## src/rtl/led_matrix_scan_ctrl_if.sv

```systemverilog
// Signal bundle between the LED scan controller and the game/panel side.
// master = controller, slave = game logic + panel drivers.
interface led_matrix_scan_ctrl_if;
  logic        enable;
  logic        blank;
  logic [3:0]  row_addr;
  logic [15:0] fb_data;
  logic        frame_start;
  logic        CSDI;
  logic        CCLK;
  logic        RSDI;
  logic        RCLK;
  logic        LE;
  logic        OEB;

  modport master (
    input  enable, blank, fb_data,
    output row_addr, frame_start, CSDI, CCLK, RSDI, RCLK, LE, OEB
  );
  modport slave (
    output enable, blank, fb_data,
    input  row_addr, frame_start, CSDI, CCLK, RSDI, RCLK, LE, OEB
  );
endinterface

```

## src/rtl/led_matrix_scan_ctrl.sv

```systemverilog
// Row-scan sequencer for a 16x16 LED matrix: fetches a framebuffer row, shifts
// columns then the row-select bit, latches, and holds the row lit.
module led_matrix_scan_ctrl #(
  parameter int DIV  = 2,
  parameter int HOLD = 256
) (
  input  logic                   clk,
  input  logic                   reset_n,
  led_matrix_scan_ctrl_if.master bus
);
  localparam int MAXC = (32 * DIV > HOLD) ? 32 * DIV : HOLD;
  localparam int CW   = $clog2(MAXC);
  localparam logic [CW-1:0] BIT_END  = CW'(2 * DIV - 1);
  localparam logic [CW-1:0] LE_END   = CW'(DIV - 1);
  localparam logic [CW-1:0] HOLD_END = CW'(HOLD - 1);
  localparam logic [CW-1:0] HALF     = CW'(DIV);

  typedef enum logic [2:0] {
    S_IDLE, S_FETCH, S_SCOL, S_SROW, S_LATCH, S_DISP
  } state_t;

  state_t        state_q, state_d;
  logic [CW-1:0] cnt_q, cnt_d;
  logic [3:0]    bit_q, bit_d;
  logic [3:0]    row_q, row_d;
  logic [15:0]   sreg_q, sreg_d;
  logic [3:0]    row_addr_q, row_addr_d;
  logic          frame_start_q, frame_start_d;
  logic          csdi_q, csdi_d;
  logic          cclk_q, cclk_d;
  logic          rsdi_q, rsdi_d;
  logic          rclk_q, rclk_d;
  logic          le_q, le_d;
  logic          oeb_q, oeb_d;
  logic          fetch_go;

  always_comb begin
    state_d = state_q;
    cnt_d   = cnt_q;
    bit_d   = bit_q;
    row_d   = row_q;
    sreg_d  = sreg_q;
    unique case (state_q)
      S_IDLE: begin
        if (bus.enable) begin
          state_d = S_FETCH;
          cnt_d   = '0;
        end
      end
      S_FETCH: begin
        if (cnt_q == '0) begin
          cnt_d = CW'(1);
        end else begin
          // read data arrives one clock after row_addr was presented
          sreg_d  = bus.fb_data;
          state_d = S_SCOL;
          cnt_d   = '0;
          bit_d   = '0;
        end
      end
      S_SCOL: begin
        if (cnt_q == BIT_END) begin
          cnt_d  = '0;
          sreg_d = {sreg_q[14:0], 1'b0};
          if (bit_q == 4'd15) state_d = S_SROW;
          else                bit_d   = bit_q + 4'd1;
        end else begin
          cnt_d = cnt_q + CW'(1);
        end
      end
      S_SROW: begin
        if (cnt_q == BIT_END) begin
          cnt_d   = '0;
          state_d = S_LATCH;
        end else begin
          cnt_d = cnt_q + CW'(1);
        end
      end
      S_LATCH: begin
        if (cnt_q == LE_END) begin
          cnt_d   = '0;
          state_d = S_DISP;
        end else begin
          cnt_d = cnt_q + CW'(1);
        end
      end
      S_DISP: begin
        if (cnt_q == HOLD_END) begin
          cnt_d   = '0;
          row_d   = row_q + 4'd1;
          state_d = bus.enable ? S_FETCH : S_IDLE;
        end else begin
          cnt_d = cnt_q + CW'(1);
        end
      end
      default: state_d = S_IDLE;
    endcase

    // Outputs are registered, so they are derived from the next-cycle state.
    fetch_go      = (state_d == S_FETCH) && (state_q != S_FETCH);
    row_addr_d    = fetch_go ? row_d : row_addr_q;
    frame_start_d = fetch_go && (row_d == 4'd0);
    csdi_d        = (state_d == S_SCOL) && sreg_d[15];
    cclk_d        = (state_d == S_SCOL) && (cnt_d >= HALF);
    rsdi_d        = (state_d == S_SROW) && (row_q == 4'd0);
    rclk_d        = (state_d == S_SROW) && (cnt_d >= HALF);
    le_d          = (state_d == S_LATCH);
    oeb_d         = (state_d != S_DISP);
  end

  always_ff @(posedge clk or negedge reset_n) begin
    if (!reset_n) begin
      state_q       <= S_IDLE;
      cnt_q         <= '0;
      bit_q         <= '0;
      row_q         <= '0;
      sreg_q        <= '0;
      row_addr_q    <= '0;
      frame_start_q <= 1'b0;
      csdi_q        <= 1'b0;
      cclk_q        <= 1'b0;
      rsdi_q        <= 1'b0;
      rclk_q        <= 1'b0;
      le_q          <= 1'b0;
      oeb_q         <= 1'b1;
    end else begin
      state_q       <= state_d;
      cnt_q         <= cnt_d;
      bit_q         <= bit_d;
      row_q         <= row_d;
      sreg_q        <= sreg_d;
      row_addr_q    <= row_addr_d;
      frame_start_q <= frame_start_d;
      csdi_q        <= csdi_d;
      cclk_q        <= cclk_d;
      rsdi_q        <= rsdi_d;
      rclk_q        <= rclk_d;
      le_q          <= le_d;
      oeb_q         <= oeb_d;
    end
  end

  assign bus.row_addr    = row_addr_q;
  assign bus.frame_start = frame_start_q;
  assign bus.CSDI        = csdi_q;
  assign bus.CCLK        = cclk_q;
  assign bus.RSDI        = rsdi_q;
  assign bus.RCLK        = rclk_q;
  assign bus.LE          = le_q;
  // blank acts immediately; scan timing is unaffected
  assign bus.OEB         = oeb_q | bus.blank;
endmodule

```

## src/flat_wrapper.sv

```systemverilog
// flat-port wrapper written by rule: the top's interface ports become plain ports
module led_matrix_scan_ctrl_flat 
#(
  parameter int DIV  = 2,
  parameter int HOLD = 256
)
  (clk, reset_n, bus_enable, bus_blank, bus_fb_data, bus_row_addr, bus_frame_start, bus_CSDI, bus_CCLK, bus_RSDI, bus_RCLK, bus_LE, bus_OEB);
  led_matrix_scan_ctrl_if bus_i ();
  input  logic clk;
  input  logic reset_n;
  input wire logic [$bits(bus_i.enable)-1:0] bus_enable;
  input wire logic [$bits(bus_i.blank)-1:0] bus_blank;
  input wire logic [$bits(bus_i.fb_data)-1:0] bus_fb_data;
  output wire logic [$bits(bus_i.row_addr)-1:0] bus_row_addr;
  output wire logic [$bits(bus_i.frame_start)-1:0] bus_frame_start;
  output wire logic [$bits(bus_i.CSDI)-1:0] bus_CSDI;
  output wire logic [$bits(bus_i.CCLK)-1:0] bus_CCLK;
  output wire logic [$bits(bus_i.RSDI)-1:0] bus_RSDI;
  output wire logic [$bits(bus_i.RCLK)-1:0] bus_RCLK;
  output wire logic [$bits(bus_i.LE)-1:0] bus_LE;
  output wire logic [$bits(bus_i.OEB)-1:0] bus_OEB;
  assign bus_i.enable = bus_enable;
  assign bus_i.blank = bus_blank;
  assign bus_i.fb_data = bus_fb_data;
  assign bus_row_addr = bus_i.row_addr;
  assign bus_frame_start = bus_i.frame_start;
  assign bus_CSDI = bus_i.CSDI;
  assign bus_CCLK = bus_i.CCLK;
  assign bus_RSDI = bus_i.RSDI;
  assign bus_RCLK = bus_i.RCLK;
  assign bus_LE = bus_i.LE;
  assign bus_OEB = bus_i.OEB;
  led_matrix_scan_ctrl #(.DIV(DIV), .HOLD(HOLD)) u_core (.clk(clk), .reset_n(reset_n), .bus(bus_i));
endmodule
```

## config.mk

```make
export PLATFORM = ihp-sg13g2
export DESIGN_NAME = led_matrix_scan_ctrl_flat
export DESIGN_NICKNAME = d
export VERILOG_FILES = /design/src/rtl/led_matrix_scan_ctrl_if.sv /design/src/rtl/led_matrix_scan_ctrl.sv /design/src/flat_wrapper.sv
export SDC_FILE = /design/constraint.sdc
export NUM_CORES = 1
export LEC_CHECK = 0
export BUFFER_PORTS_ARGS = -buffer_cell sg13g2_buf_2
export CAP_MARGIN = 20
export CORE_MARGIN = 20
export CORE_UTILIZATION = 25
export DETAILED_ROUTE_END_ITERATION = 10
export PLACE_DENSITY = 0.49
export SYNTH_ARGS = -nofsm -noshare
export SYNTH_HDL_FRONTEND = slang
export SYNTH_SLANG_ARGS = --single-unit
```

## constraint.sdc

```tcl
create_clock -name clk -period 1.5 [get_ports clk]
set_input_delay 0.15 -clock clk [delete_from_list [all_inputs] [get_ports clk]]
set_output_delay 0.15 -clock clk [all_outputs]
set_load 0.05 [all_outputs]
```

# Yosys cells after proc, flatten, opt, wreduce, memory -nomap -nowiden
# Index checks and enable logic that the tools add are counted.
[op_classes]
n_bitwise = 1
n_lt_le_gt_ge = 1
n_mux = 24
reduce_logical = 14
n_addsub = 3
n_eq_ne = 18
[ops]
columns = ["operator", "n"]
rows = [
  ["one-hot mux 8 bit (5 select lines)", 1],
  ["two-way mux 16 bit", 2],
  ["two-way mux 8 bit", 4],
  ["one-hot mux 16 bit (2 select lines)", 1],
  ["two-way mux 3 bit", 7],
  ["two-way mux 4 bit", 5],
  ["one-hot mux 3 bit (6 select lines)", 1],
  ["equality test 3 x 2 -> 1 bit, second input constant", 4],
  ["equality test 3 bit, second input constant", 3],
  ["adder 4 x 1 -> 4 bit, second input constant", 2],
  ["adder 8 x 1 -> 8 bit, second input constant", 1],
  ["equality test 8 x 1 -> 1 bit, second input constant", 1],
  ["equality test 8 x 2 -> 1 bit, second input constant", 1],
  ["equality test 8 bit, second input constant", 1],
  ["greater-or-equal comparator 8 x 2 -> 1 bit, second input constant", 1],
  ["logical NOT 4 bit", 2],
  ["logical NOT 8 bit", 1],
  ["one-hot mux 4 bit (2 select lines)", 1],
  ["equality test 3 x 1 -> 1 bit, second input constant", 2],
  ["logical AND 1 bit", 6],
  ["equality test 4 bit, second input constant", 1],
  ["!= test 2 bit, second input constant", 2],
  ["AND reduction 4 bit", 1],
  ["logical NOT 3 bit", 1],
  ["other kinds (8)", 9],
]
[word_totals]
word_cells = 75
out_inout_bits = 11
inputBits = 20
ff_bits = 46

# Depth between registers and ports, before layout
# Gate-level depths: netlist of run 1.
[depth]
depth_word = 7
mapped_depth = 8

# Worst setup path before layout of run 1
# Ideal clock, no wire load.
[synth_timing]
path_kind = "reg2reg"
from = "register u_core.cnt_q[5]"
to = "register u_core.frame_start_q (netlist: u_core.bus.frame_start)"
path_stages_with_launch = 7
period_less_slack_ns = 1.217
slack_ns = 0.283
t_required_ns = 1.365
path_buffers = 0
arrival_time_ns = 1.082
cell_sequence = "dfrbpq_1 nand4_1 nor2_2 and4_1 nand4_1 xnor2_1 nor4_2"
[synth_via]
elab_cells_between_ends = 16
cone_classes = "4 x eq/ne; 8 x mux; 4 x reduce/logical"
[synth_lines]
columns = ["element", "line_no", "text"]
rows = [
  ["start, declared", "led_matrix_scan_ctrl.sv:23", "logic [CW-1:0] cnt_q, cnt_d;"],
  ["start signal, assigned", "led_matrix_scan_ctrl.sv:128", "cnt_q <= cnt_d;"],
  ["equality test 8 bit", "led_matrix_scan_ctrl.sv:88", "if (cnt_q == HOLD_END) begin"],
  ["two-way mux 4 bit", "led_matrix_scan_ctrl.sv:88", ""],
  ["two-way mux 4 bit", "led_matrix_scan_ctrl.sv:43", "unique case (state_q)"],
  ["net u_core.row_d[3]", "led_matrix_scan_ctrl.sv:25", "logic [3:0] row_q, row_d;"],
  ["logical NOT 4 bit", "led_matrix_scan_ctrl.sv:102", "frame_start_d = fetch_go && (row_d == 4'd0);"],
  ["logical AND 1 bit", "led_matrix_scan_ctrl.sv:102", ""],
  ["net u_core.frame_start_d", "led_matrix_scan_ctrl.sv:28", "logic frame_start_q, frame_start_d;"],
  ["end signal, assigned", "led_matrix_scan_ctrl.sv:133", "frame_start_q <= frame_start_d;"],
  ["end, declared", "led_matrix_scan_ctrl.sv:28", ""],
]
# The timed path passes the listed nets, and every way through them passes these cells.
# A chain may end at the register's enable or synchronous reset.

# Final worst setup path of run 1
# Ends and elaborated chain as after synthesis.

==> impl_metrics.env, run 1 <==
export IMPL_syn_cell_area_mm2=0.00414
export IMPL_cts_root_buf="buf_4"
export IMPL_synth_avg_cell_area_um2=17.6
export IMPL_synth_distinct_cells=33
export IMPL_fin_worst_skew_ps=6.23
export IMPL_drv_fanout=0
export IMPL_p_leak_nw=725
export IMPL_clkLatencyLatePin_ps=230
export IMPL_mostFrequentLayoutCell="dfrbpq_1"
export IMPL_areaGrowthSynthToFinish_pct=12.0
export IMPL_routed_wl_um=7450
export IMPL_drt_metal2_wl_um=3860
export IMPL_tightestPinTransition_ps=254
export IMPL_tap_cells=0
export IMPL_setup_viol=0
export IMPL_cp_end_kind="flip-flop"
export IMPL_cp_max_fo=6
export IMPL_cp_common_cell="nand4_1"
export IMPL_grt_max_degree=9
export IMPL_peakVddDrop_mv=6.16
export IMPL_holdWs_ps=73.2
export IMPL_reg2reg_from="u_core.cnt_q[5]"
export IMPL_grt_pass1_vias=2041
export IMPL_die_x_um=169
export IMPL_metal4_length_um=114
export IMPL_min_from="bus_fb_data[0]"
export IMPL_route_vias_total=1879
export IMPL_overflow=0
export IMPL_cpPeakStageDelay_ps=260
export IMPL_grt_pass1_wl_um=12000
export IMPL_drive_gt1_share_pct=17.3
export IMPL_die_area_mm2=0.0285
export IMPL_slowest_stage="dfrbpq_1"
export IMPL_rows=33
export IMPL_metal3_length_um=3480
export IMPL_critPathKind="reg2reg"
export IMPL_ant_nets=0
export IMPL_clk_pin_slew_worst_paths_ps=50
export IMPL_power_density_mw_per_mm2=470
export IMPL_core_area_mm2=0.0160
export IMPL_clock_path_buffers=2
export IMPL_startpoint_type="flip-flop"
export IMPL_synth_top_area_share_pct=54.4
export IMPL_layout_cells_most_common_list="dfrbpq_1 (46), buf_2 (35), o21ai_1 (30)"
export IMPL_crit_chain="nand4_1, buf_2, nor2_2, and4_1, nand4_1, xnor2_1, nor4_2"
export IMPL_cts_max_level=3
export IMPL_synth_area_top_cells="dfrbpq_1 (54%), o21ai_1 (6.6%), a22oi_1 (4.7%), mux2_1 (2.6%), inv_1 (2.4%)"
export IMPL_wire_per_inst_um=25.4
export IMPL_drc=0
export IMPL_antenna_found_initial=0
export IMPL_status="complete, no violations"
export IMPL_cts_inserted_buffers=9
export IMPL_viasPerCell=6.39
export IMPL_antennaDiodeCount=0
export IMPL_required_ps=1600
export IMPL_io_pins=31
export IMPL_die_height_um=169
export IMPL_drv_cap=0
export IMPL_dr_pass1_iters=4
export IMPL_finalCritPeriodShare_pct=92.5
export IMPL_period_needed_ps=1390
export IMPL_port_buffers=30
export IMPL_grt_usage_pct=3.73
export IMPL_place_gp_congestion=0.473
export IMPL_finalHoldViolCount=0
export IMPL_hpwl_um=5690
export IMPL_syn_num_nets=256
export IMPL_hold_class="in2reg"
export IMPL_cts_tree="built"
export IMPL_start_util_pct=25.9
export IMPL_arrival_ps=1490
export IMPL_drt_iter0_drc=97
export IMPL_syn_instance_count=236
export IMPL_fin_nets=314
export IMPL_yosysTopAreaCell="dfrbpq_1"
export IMPL_slew_headroom_pct=89.9
export IMPL_finalMaxSlewViolations=0
export IMPL_crit_path_start="u_core.cnt_q[5]"
export IMPL_rsz0062_at_grt="false"
export IMPL_synth_top_flop_cell="dfrbpq_1"
export IMPL_clock_sinks=46
export IMPL_yosys_warnings=1
export IMPL_ys_ff_latch=46
export IMPL_yosysSeqAreaShare_pct=54.4
export IMPL_max_freq_ghz=0.720
export IMPL_tns_ps=0
[critical path, delay by kind of cell (launching register included)]
kind / cells / cell delay (ps)
and+or+nand+nor: 5 / 710
DFF: 1 / 260
xor gates and xnor gates: 1 / 170
buffers and inverters: 1 / 120
[worst paths after layout]
check | to | cells after the start | slack [ps]
setup reg to reg | u_core.bus.frame_start | 7 | 110
min in group asynchronous | u_core.sreg_q[2] | 1 | 130
hold reg to reg | u_core.sreg_q[15] | 2 | 300
hold / removal | u_core.sreg_q[0] | 3 | 70
setup / recovery | u_core.bus.frame_start | 7 | 110
max in group asynchronous | u_core.sreg_q[9] | 3 | 920
[cells by family (layout without fill, tap and decap cells)]
group | count (synthesis) | after routing | synth area share [%]
and+or+nand+nor | 83 | 83 | 19.2
xor gates and xnor gates | 7 | 7 | 2.45
DFF | 46 | 46 | 54.4
AOI/OAI and AO/OA | 63 | 63 | 15.2
muxes | 6 | 6 | 2.63
buffers and inverters | 31 | 89 | 6.09
[layer usage]
layer   vias up  track usage [%]  share of wire [%]
Metal5        -                0                  0
Metal3       21             6.48                 47
Metal2      866             8.66                 52
Metal4        0                0                1.5
Metal1      992                -                  -
[metrics by stage]
stage                     setup slack (ps)  area, um2  cells  power (W)  util, %
after CTS                             72.5       4620    293    0.00220     28.9
after global placement                31.8       4480    282    0.00171     28.0
after detailed placement              93.3       4480    282    0.00171     28.0
final                                  112       4640    294    0.00218     29.0
after floorplan                        283       4140    236    0.00167        -
after global routing                 0.702       4640    294    0.00225     29.0
[sequential cells by signal (all words and copies together) (netlist names)]
name                    cells
u_core.sreg_q              16
u_core.cnt_q                8
u_core.bit_q                4
u_core.bus.row_addr         4
u_core.row_q                4
u_core.state_q              3
u_core.bus.CCLK             1
u_core.bus.CSDI             1
u_core.bus.LE               1
u_core.bus.RCLK             1
u_core.bus.RSDI             1
u_core.bus.frame_start      1
u_core.oeb_q                1
[layout make-up]
cell class / count / area, um2
clock buffer: 9 / 131
inverter: 18 / 98.0
fill: 1085 / 11300
sequential: 46 / 2250
clock inverter: 2 / 10.9
timing repair buffer: 60 / 499
multi-input combinational: 159 / 1650
[Yosys cell counts, types with 5 or more instances]
master    count
nand2_1      11
a21oi_1       8
nand4_1       7
mux2_1        6
and2_1        5
nor4_1        6
buf_1         5
a22oi_1      18
inv_1        18
dfrbpq_1     46
nand3_1      10
nor2_1       12
a21o_1        6
xnor2_1       6
nor3_1        8
o21ai_1      30
[power by group]
part / internal [W] / switching [W]
clock: 0.000225 / 0.000267
combinational: 0.0000183 / 0.0000260
sequential: 0.00164 / 0.00000159
total: 0.00189 / 0.000295
[timing repair]
item                                    4_1_cts  5_1_grt
endpoints found under the setup margin        0        4
resized for setup                             0        1
hold buffers                                  0        0
setup buffers                                 0        1
Note: power is estimated with default switching activity, not from simulation.
==> run 2: changes to the inputs <==
ABC_AREA = 1   (was default)
==> run 2 against run 1 <==
Net effect:
- synthesized cell count grew 15%
- fmax grew 1.0%
- global-route usage grew 0.095 points
- sequential power is essentially flat
- clock skew grew 2.3 ps
- die area shrank 1.2%
- critical path type unchanged
- largest power group unchanged
==> impl_metrics.env, run 2 <==
export IMPL_drv_cap=0
export IMPL_cpPeakStageDelay_ps=220
export IMPL_grt_max_degree=9
export IMPL_register_area_mm2=0.00225
export IMPL_die_height_um=168
export IMPL_drv_fanout=0
export IMPL_period_needed_ps=1370
export IMPL_synth_top_flop_cell="dfrbpq_1"
export IMPL_syn_cell_area_mm2=0.00408
export IMPL_yosysSeqAreaShare_pct=55.3
export IMPL_clk_pin_slew_worst_paths_ps=50
export IMPL_placed_area_mm2=0.00453
export IMPL_drive_gt1_share_pct=17.6
export IMPL_min_from="bus_fb_data[0]"
export IMPL_antenna_found_initial=0
export IMPL_fin_nets=355
export IMPL_routed_wl_um=7610
export IMPL_n_fill_cell=1100
export IMPL_fin_worst_skew_ps=8.57
export IMPL_dr_pass1_iters=4
export IMPL_slew_headroom_pct=90.9
export IMPL_grt_pass1_wl_um=12000
export IMPL_route_vias_total=1910
export IMPL_grt_pass1_vias=2028
export IMPL_clock_path_buffers=2
export IMPL_die_x_um=168
export IMPL_startpoint_type="flip-flop"
export IMPL_mostFrequentLayoutCell="nand2_1"
export IMPL_rsz0062_at_grt="false"
export IMPL_crit_chain="nand2_2, nor3_2, nand4_1, buf_1, nor3_2, buf_8, nand3_1, nand2_1, nand2_2, nand2_1, nand2_1"
export IMPL_yosysMostFrequentCell="nand2_1"
export IMPL_cts_tree="built"
export IMPL_power_density_mw_per_mm2=463
export IMPL_antennaDiodeCount=0
export IMPL_layout_cells_most_common_list="nand2_1 (49), inv_1 (46), dfrbpq_1 (46)"
export IMPL_cts_root_buf="buf_4"
export IMPL_wire_per_inst_um=22.7
export IMPL_cts_inserted_buffers=9
export IMPL_finalMaxSlewViolations=0
export IMPL_clock_sinks=46
export IMPL_synth_top_area_share_pct=55.3
export IMPL_required_ps=1620
export IMPL_cp_common_cell="nand2_1"
export IMPL_areaGrowthSynthToFinish_pct=15.9
export IMPL_finalCritPeriodShare_pct=91.6
export IMPL_dp_cells=322
export IMPL_finalInstanceArea_mm2=0.00473
export IMPL_tns_ps=0
export IMPL_cp_end_kind="flip-flop"
export IMPL_ys_ff_latch=46
export IMPL_synth_area_top_cells="dfrbpq_1 (55%), nand2_1 (8.9%), o21ai_1 (6.0%), inv_1 (5.9%), nor2_1 (5.5%)"
export IMPL_crit_path_start="u_core.cnt_q[0]"
export IMPL_syn_instance_count=271
export IMPL_cp_max_fo=7
export IMPL_reg_top3="u_core.sreg_q x16, u_core.cnt_q x8"
export IMPL_synth_distinct_cells=21
export IMPL_grt_usage_pct=3.82
export IMPL_drc=0
export IMPL_setup_viol=0
export IMPL_metal4_length_um=90
export IMPL_metal3_length_um=3370
export IMPL_viasPerCell=5.70
export IMPL_overflow=0
export IMPL_yosysTopAreaCell="dfrbpq_1"
export IMPL_largest_register="u_core.sreg_q"
export IMPL_max_freq_ghz=0.728
export IMPL_finalHoldViolCount=0
export IMPL_status="complete, no violations"
export IMPL_port_buffers=30
export IMPL_tap_cells=0
export IMPL_cts_hold_repair_buffers=0
export IMPL_start_util_pct=25.7
export IMPL_io_pins=31
export IMPL_place_gp_congestion=0.484
export IMPL_hold_class="in2reg"
export IMPL_hpwl_um=5910
export IMPL_slowest_stage="dfrbpq_1"
export IMPL_holdWs_ps=94.3
export IMPL_core_area_mm2=0.0159
export IMPL_syn_num_nets=291
export IMPL_drt_iter0_drc=62
export IMPL_die_area_mm2=0.0281
export IMPL_synth_avg_cell_area_um2=15.1
export IMPL_ant_nets=0
export IMPL_tightestPinTransition_ps=229
export IMPL_reg2reg_from="u_core.cnt_q[0]"
export IMPL_cts_max_level=3
export IMPL_clkLatencyLatePin_ps=240
export IMPL_arrival_ps=1490
export IMPL_synthTopCellsByCount="nand2_1 (50), dfrbpq_1 (46), inv_1 (44), nor2_1 (31), o21ai_1 (27)"
export IMPL_largest_register_ffs=16
export IMPL_multi_input_area_mm2=0.00159
export IMPL_p_leak_nw=708
export IMPL_drt_metal2_wl_um=4140
export IMPL_yosys_warnings=1
export IMPL_rows=33
export IMPL_peakVddDrop_mv=3.38
export IMPL_finalNonFillerCells=335
export IMPL_critPathKind="reg2reg"
run 2: cell count changes in the layout (fill, tap and decap cells not counted), sizes merged, moves of 4 or more:
cell	previous run	this run
or3	4	0
nand2	11	54
buf	69	65
or2	4	0
mux2	6	0
nor4	7	1
a21o	6	0
inv	20	46
nand4	7	3
nor2	14	33
run 2: through the flow:
stage	total power [W]	util [%]	worst slack [ps]
2_1_floorplan	0.00167	-	202
3_3_place_gp	0.00171	28.5	54.9
3_5_place_dp	0.00171	28.5	46.9
4_1_cts	0.00222	29.4	17.3
5_1_grt	0.00226	29.8	7.19
6_report	0.00219	29.8	126
run 2: area by class of cell:
class,count,area share (%)
Timing Repair Buffer,56,10.6
Sequential cell,46,47.7
Inverter,44,5.07
Clock buffer,9,2.76
Multi-Input combinational cell,178,33.6
Clock inverter,2,0.230
run 2: path summary, 6_finish.rpt:
path	endpoint	slack, ps	cells past startpoint
worst max-delay path	u_core.bus.row_addr[3]	130	11
worst min-delay path	u_core.sreg_q[0]	90	3
worst max register to register	u_core.bus.row_addr[3]	130	11
worst min register to register	u_core.bus.row_addr[1]	300	2
max in group asynchronous	u_core.bit_q[0]	890	3
min in group asynchronous	u_core.cnt_q[2]	150	1
run 2: cell families (layout without fill, tap and decap cells):
group / after synthesis / count (layout) / synth area share (%)
xor gates and xnor gates: 5 / 5 / 1.78
buffers and inverters: 47 / 111 / 6.41
and+or+nand+nor: 121 / 121 / 24.3
AOI/OAI and AO/OA: 52 / 52 / 12.3
DFF: 46 / 46 / 55.3
run 2: repair_timing:
item	in CTS	in global routing
gates resized for setup	0	6
setup endpoints to repair	0	11
setup buffers	0	2
run 2: where the power goes:
part           internal (W)  switching [W]
registers           0.00164     0.00000186
logic             0.0000196      0.0000259
clock network      0.000225       0.000273
total               0.00189       0.000301
run 2: metal layers:
layer,part of all wire [%],global-route usage [%]
Metal3,44,6.36
Metal4,1.2,0
Metal2,54,9.26
Metal5,0.092,0
run 2: worst max-delay path: cells and delay by family (launching register included):
kind	cells	cell delay (ps)
buffers and inverters	2	230
flip-flops	1	220
AND/OR/NAND/NOR	9	810
==> run 3: changes to the inputs <==
BUFFER_PORTS_ARGS = -buffer_cell sg13g2_buf_4   (was -buffer_cell sg13g2_buf_2)
==> run 3 against run 2 <==
Net effect:
- fmax is 0.27% higher
- first-iteration DRC count rose by 55%
- hold slack improved by 5.1 ps
- sequential power barely moved
- non-clock buffer count increased by 2
- total power up 0.33%
- final area is 3.5% higher
- count of clock-buffer cells in the layout is the same
==> impl_metrics.env, run 3 (same netlist as run 2, synthesis figures left out) <==
export IMPL_path_buf_inv=1
export IMPL_tns_ps=0
export IMPL_rsz0062_at_grt="false"
export IMPL_reg2reg_from="u_core.cnt_q[0]"
export IMPL_crit_chain="nand2_2, nor3_2, nand4_1, buf_2, o21ai_1, nand3b_1, nor2_2, nand2_1, nor2_1"
export IMPL_clock_sinks=46
export IMPL_layout_setup_ws_ps=130
export IMPL_die_area_mm2=0.0281
export IMPL_crit_end="u_core.bus.frame_start"
export IMPL_cts_inserted_buffers=9
export IMPL_setup_viol=0
export IMPL_status="complete, no violations"
export IMPL_period_needed_ps=1370
export IMPL_max_freq_ghz=0.730
export IMPL_power_density_mw_per_mm2=449
export IMPL_crit_path_start="u_core.cnt_q[0]"
export IMPL_hold_depth=3
export IMPL_dr_pass1_iters=4
export IMPL_largest_register="u_core.sreg_q"
export IMPL_r2r_setup_slack_ps=130
export IMPL_dp_slack_ps=30.9
export IMPL_drv_fanout=0
export IMPL_slowest_stage="dfrbpq_1"
export IMPL_place_gp_congestion=0.481
export IMPL_cts_hold_repair_buffers=0
export IMPL_startpoint_type="flip-flop"
export IMPL_io_pins=31
export IMPL_cp_end_kind="flip-flop"
export IMPL_grt_max_degree=9
export IMPL_wire_per_inst_um=22.9
export IMPL_drt_iter0_drc=96
export IMPL_antenna_found_initial=0
export IMPL_port_buffers=30
export IMPL_rows=33
export IMPL_tightestPinTransition_ps=241
export IMPL_mostFrequentLayoutCell="nand2_1"
export IMPL_largest_register_ffs=16
export IMPL_critPathKind="reg2reg"
export IMPL_clock_path_buffers=2
export IMPL_fin_nets=357
export IMPL_antennaDiodeCount=0
export IMPL_finalCritPeriodShare_pct=91.4
export IMPL_cts_max_level=3
export IMPL_cts_tree="built"
export IMPL_tap_cells=0
export IMPL_required_ps=1610
export IMPL_cp_num_cells=9
export IMPL_layout_cells_most_common_list="nand2_1 (49), inv_1 (46), dfrbpq_1 (46)"
export IMPL_drv_cap=0
export IMPL_report_power_total_w=0.00220
export IMPL_overflow=0
export IMPL_core_area_mm2=0.0159
export IMPL_finalMaxSlewViolations=0
export IMPL_reg_top3="u_core.sreg_q x16, u_core.cnt_q x8"
export IMPL_hold_class="in2reg"
export IMPL_route_vias_total=1919
export IMPL_grt_pass1_vias=2044
export IMPL_viasPerCell=5.69
export IMPL_die_x_um=168
export IMPL_n_fill_cell=1080
export IMPL_hpwl_um=6100
export IMPL_arrival_ps=1480
export IMPL_cts_root_buf="buf_4"
export IMPL_fin_worst_skew_ps=6.13
export IMPL_r2r_end="u_core.bus.frame_start"
export IMPL_p_leak_nw=704
export IMPL_r2r_cells=9
export IMPL_drive_gt1_share_pct=17.5
export IMPL_holdWs_ps=99.4
export IMPL_start_util_pct=25.7
export IMPL_cp_max_fo=5
export IMPL_routed_wl_um=7720
export IMPL_ant_nets=0
export IMPL_grt_usage_pct=3.95
export IMPL_crit_family="simple AND/OR/NAND/NOR gates"
export IMPL_die_height_um=168
export IMPL_grt_pass1_wl_um=12600
export IMPL_areaGrowthSynthToFinish_pct=19.9
export IMPL_slew_headroom_pct=90.4
export IMPL_drc=0
export IMPL_peakVddDrop_mv=4.64
export IMPL_cpPeakStageDelay_ps=220
export IMPL_finalHoldViolCount=0
export IMPL_clkLatencyLatePin_ps=230
export IMPL_clk_pin_slew_worst_paths_ps=50
[run 3: changes by cell type in the layout (fill, tap and decap cells not counted), sizes merged]
| cell | change |
|---|---|
| buf | +2 |
[run 3: area by class of cell]
type / instances / area [um2] / share of cell area [%]
Clock inverter: 2 / 10.9 / 0.223
Sequential cell: 46 / 2250 / 46.1
Clock buffer: 9 / 131 / 2.67
Inverter: 44 / 240 / 4.90
Multi-Input combinational cell: 178 / 1580 / 32.4
Timing Repair Buffer: 58 / 673 / 13.8
[run 3: metrics by stage]
step                util, %  area [um2]  std cells
floorplan                 -        4080        271
global placement       29.7        4720        325
detailed placement     29.7        4720        325
CTS                    30.6        4860        336
global route           30.8        4890        337
finish                 30.8        4890        337
[run 3: timing repair]
| action | in CTS | in global routing |
|---|---|---|
| setup buffers | 0 | 1 |
| setup endpoints to repair | 0 | 14 |
| gates resized for setup | 0 | 5 |
[run 3: report_power, final]
part           total [W]  switching (W)  internal, W
sequential       0.00164     0.00000193      0.00164
combinational  0.0000561      0.0000260    0.0000301
clock           0.000495       0.000270     0.000225
total            0.00220       0.000298      0.00190
[run 3: worst min-delay path by stage]
stage | to | slack [ps] | start
6_report | u_core.sreg_q[0] | 100 | bus_fb_data[0]
5_1_grt | u_core.sreg_q[5] | 90 | bus_fb_data[5]
4_1_cts | u_core.sreg_q[0] | 80 | bus_fb_data[0]
3_5_place_dp | u_core.bus.row_addr[3] | 290 | u_core.bus.row_addr[3]
3_3_place_gp | u_core.bus.RSDI | 280 | u_core.row_q[3]
2_1_floorplan | u_core.bit_q[0] | 250 | reset_n
[run 3: per-layer routing]
layer / track usage (%) / routed length (um) / vias up
Metal5: 0 / 0 / -
Metal3: 5.89 / 3280 / 15
Metal1: - / - / 1040
Metal2: 10.5 / 4360 / 864
Metal4: 0 / 77 / 0
[run 3: tightest hold or removal path, cell delays in order]
cell	delay, ps
buf_4	60
nand2_1	40
o21ai_1	50
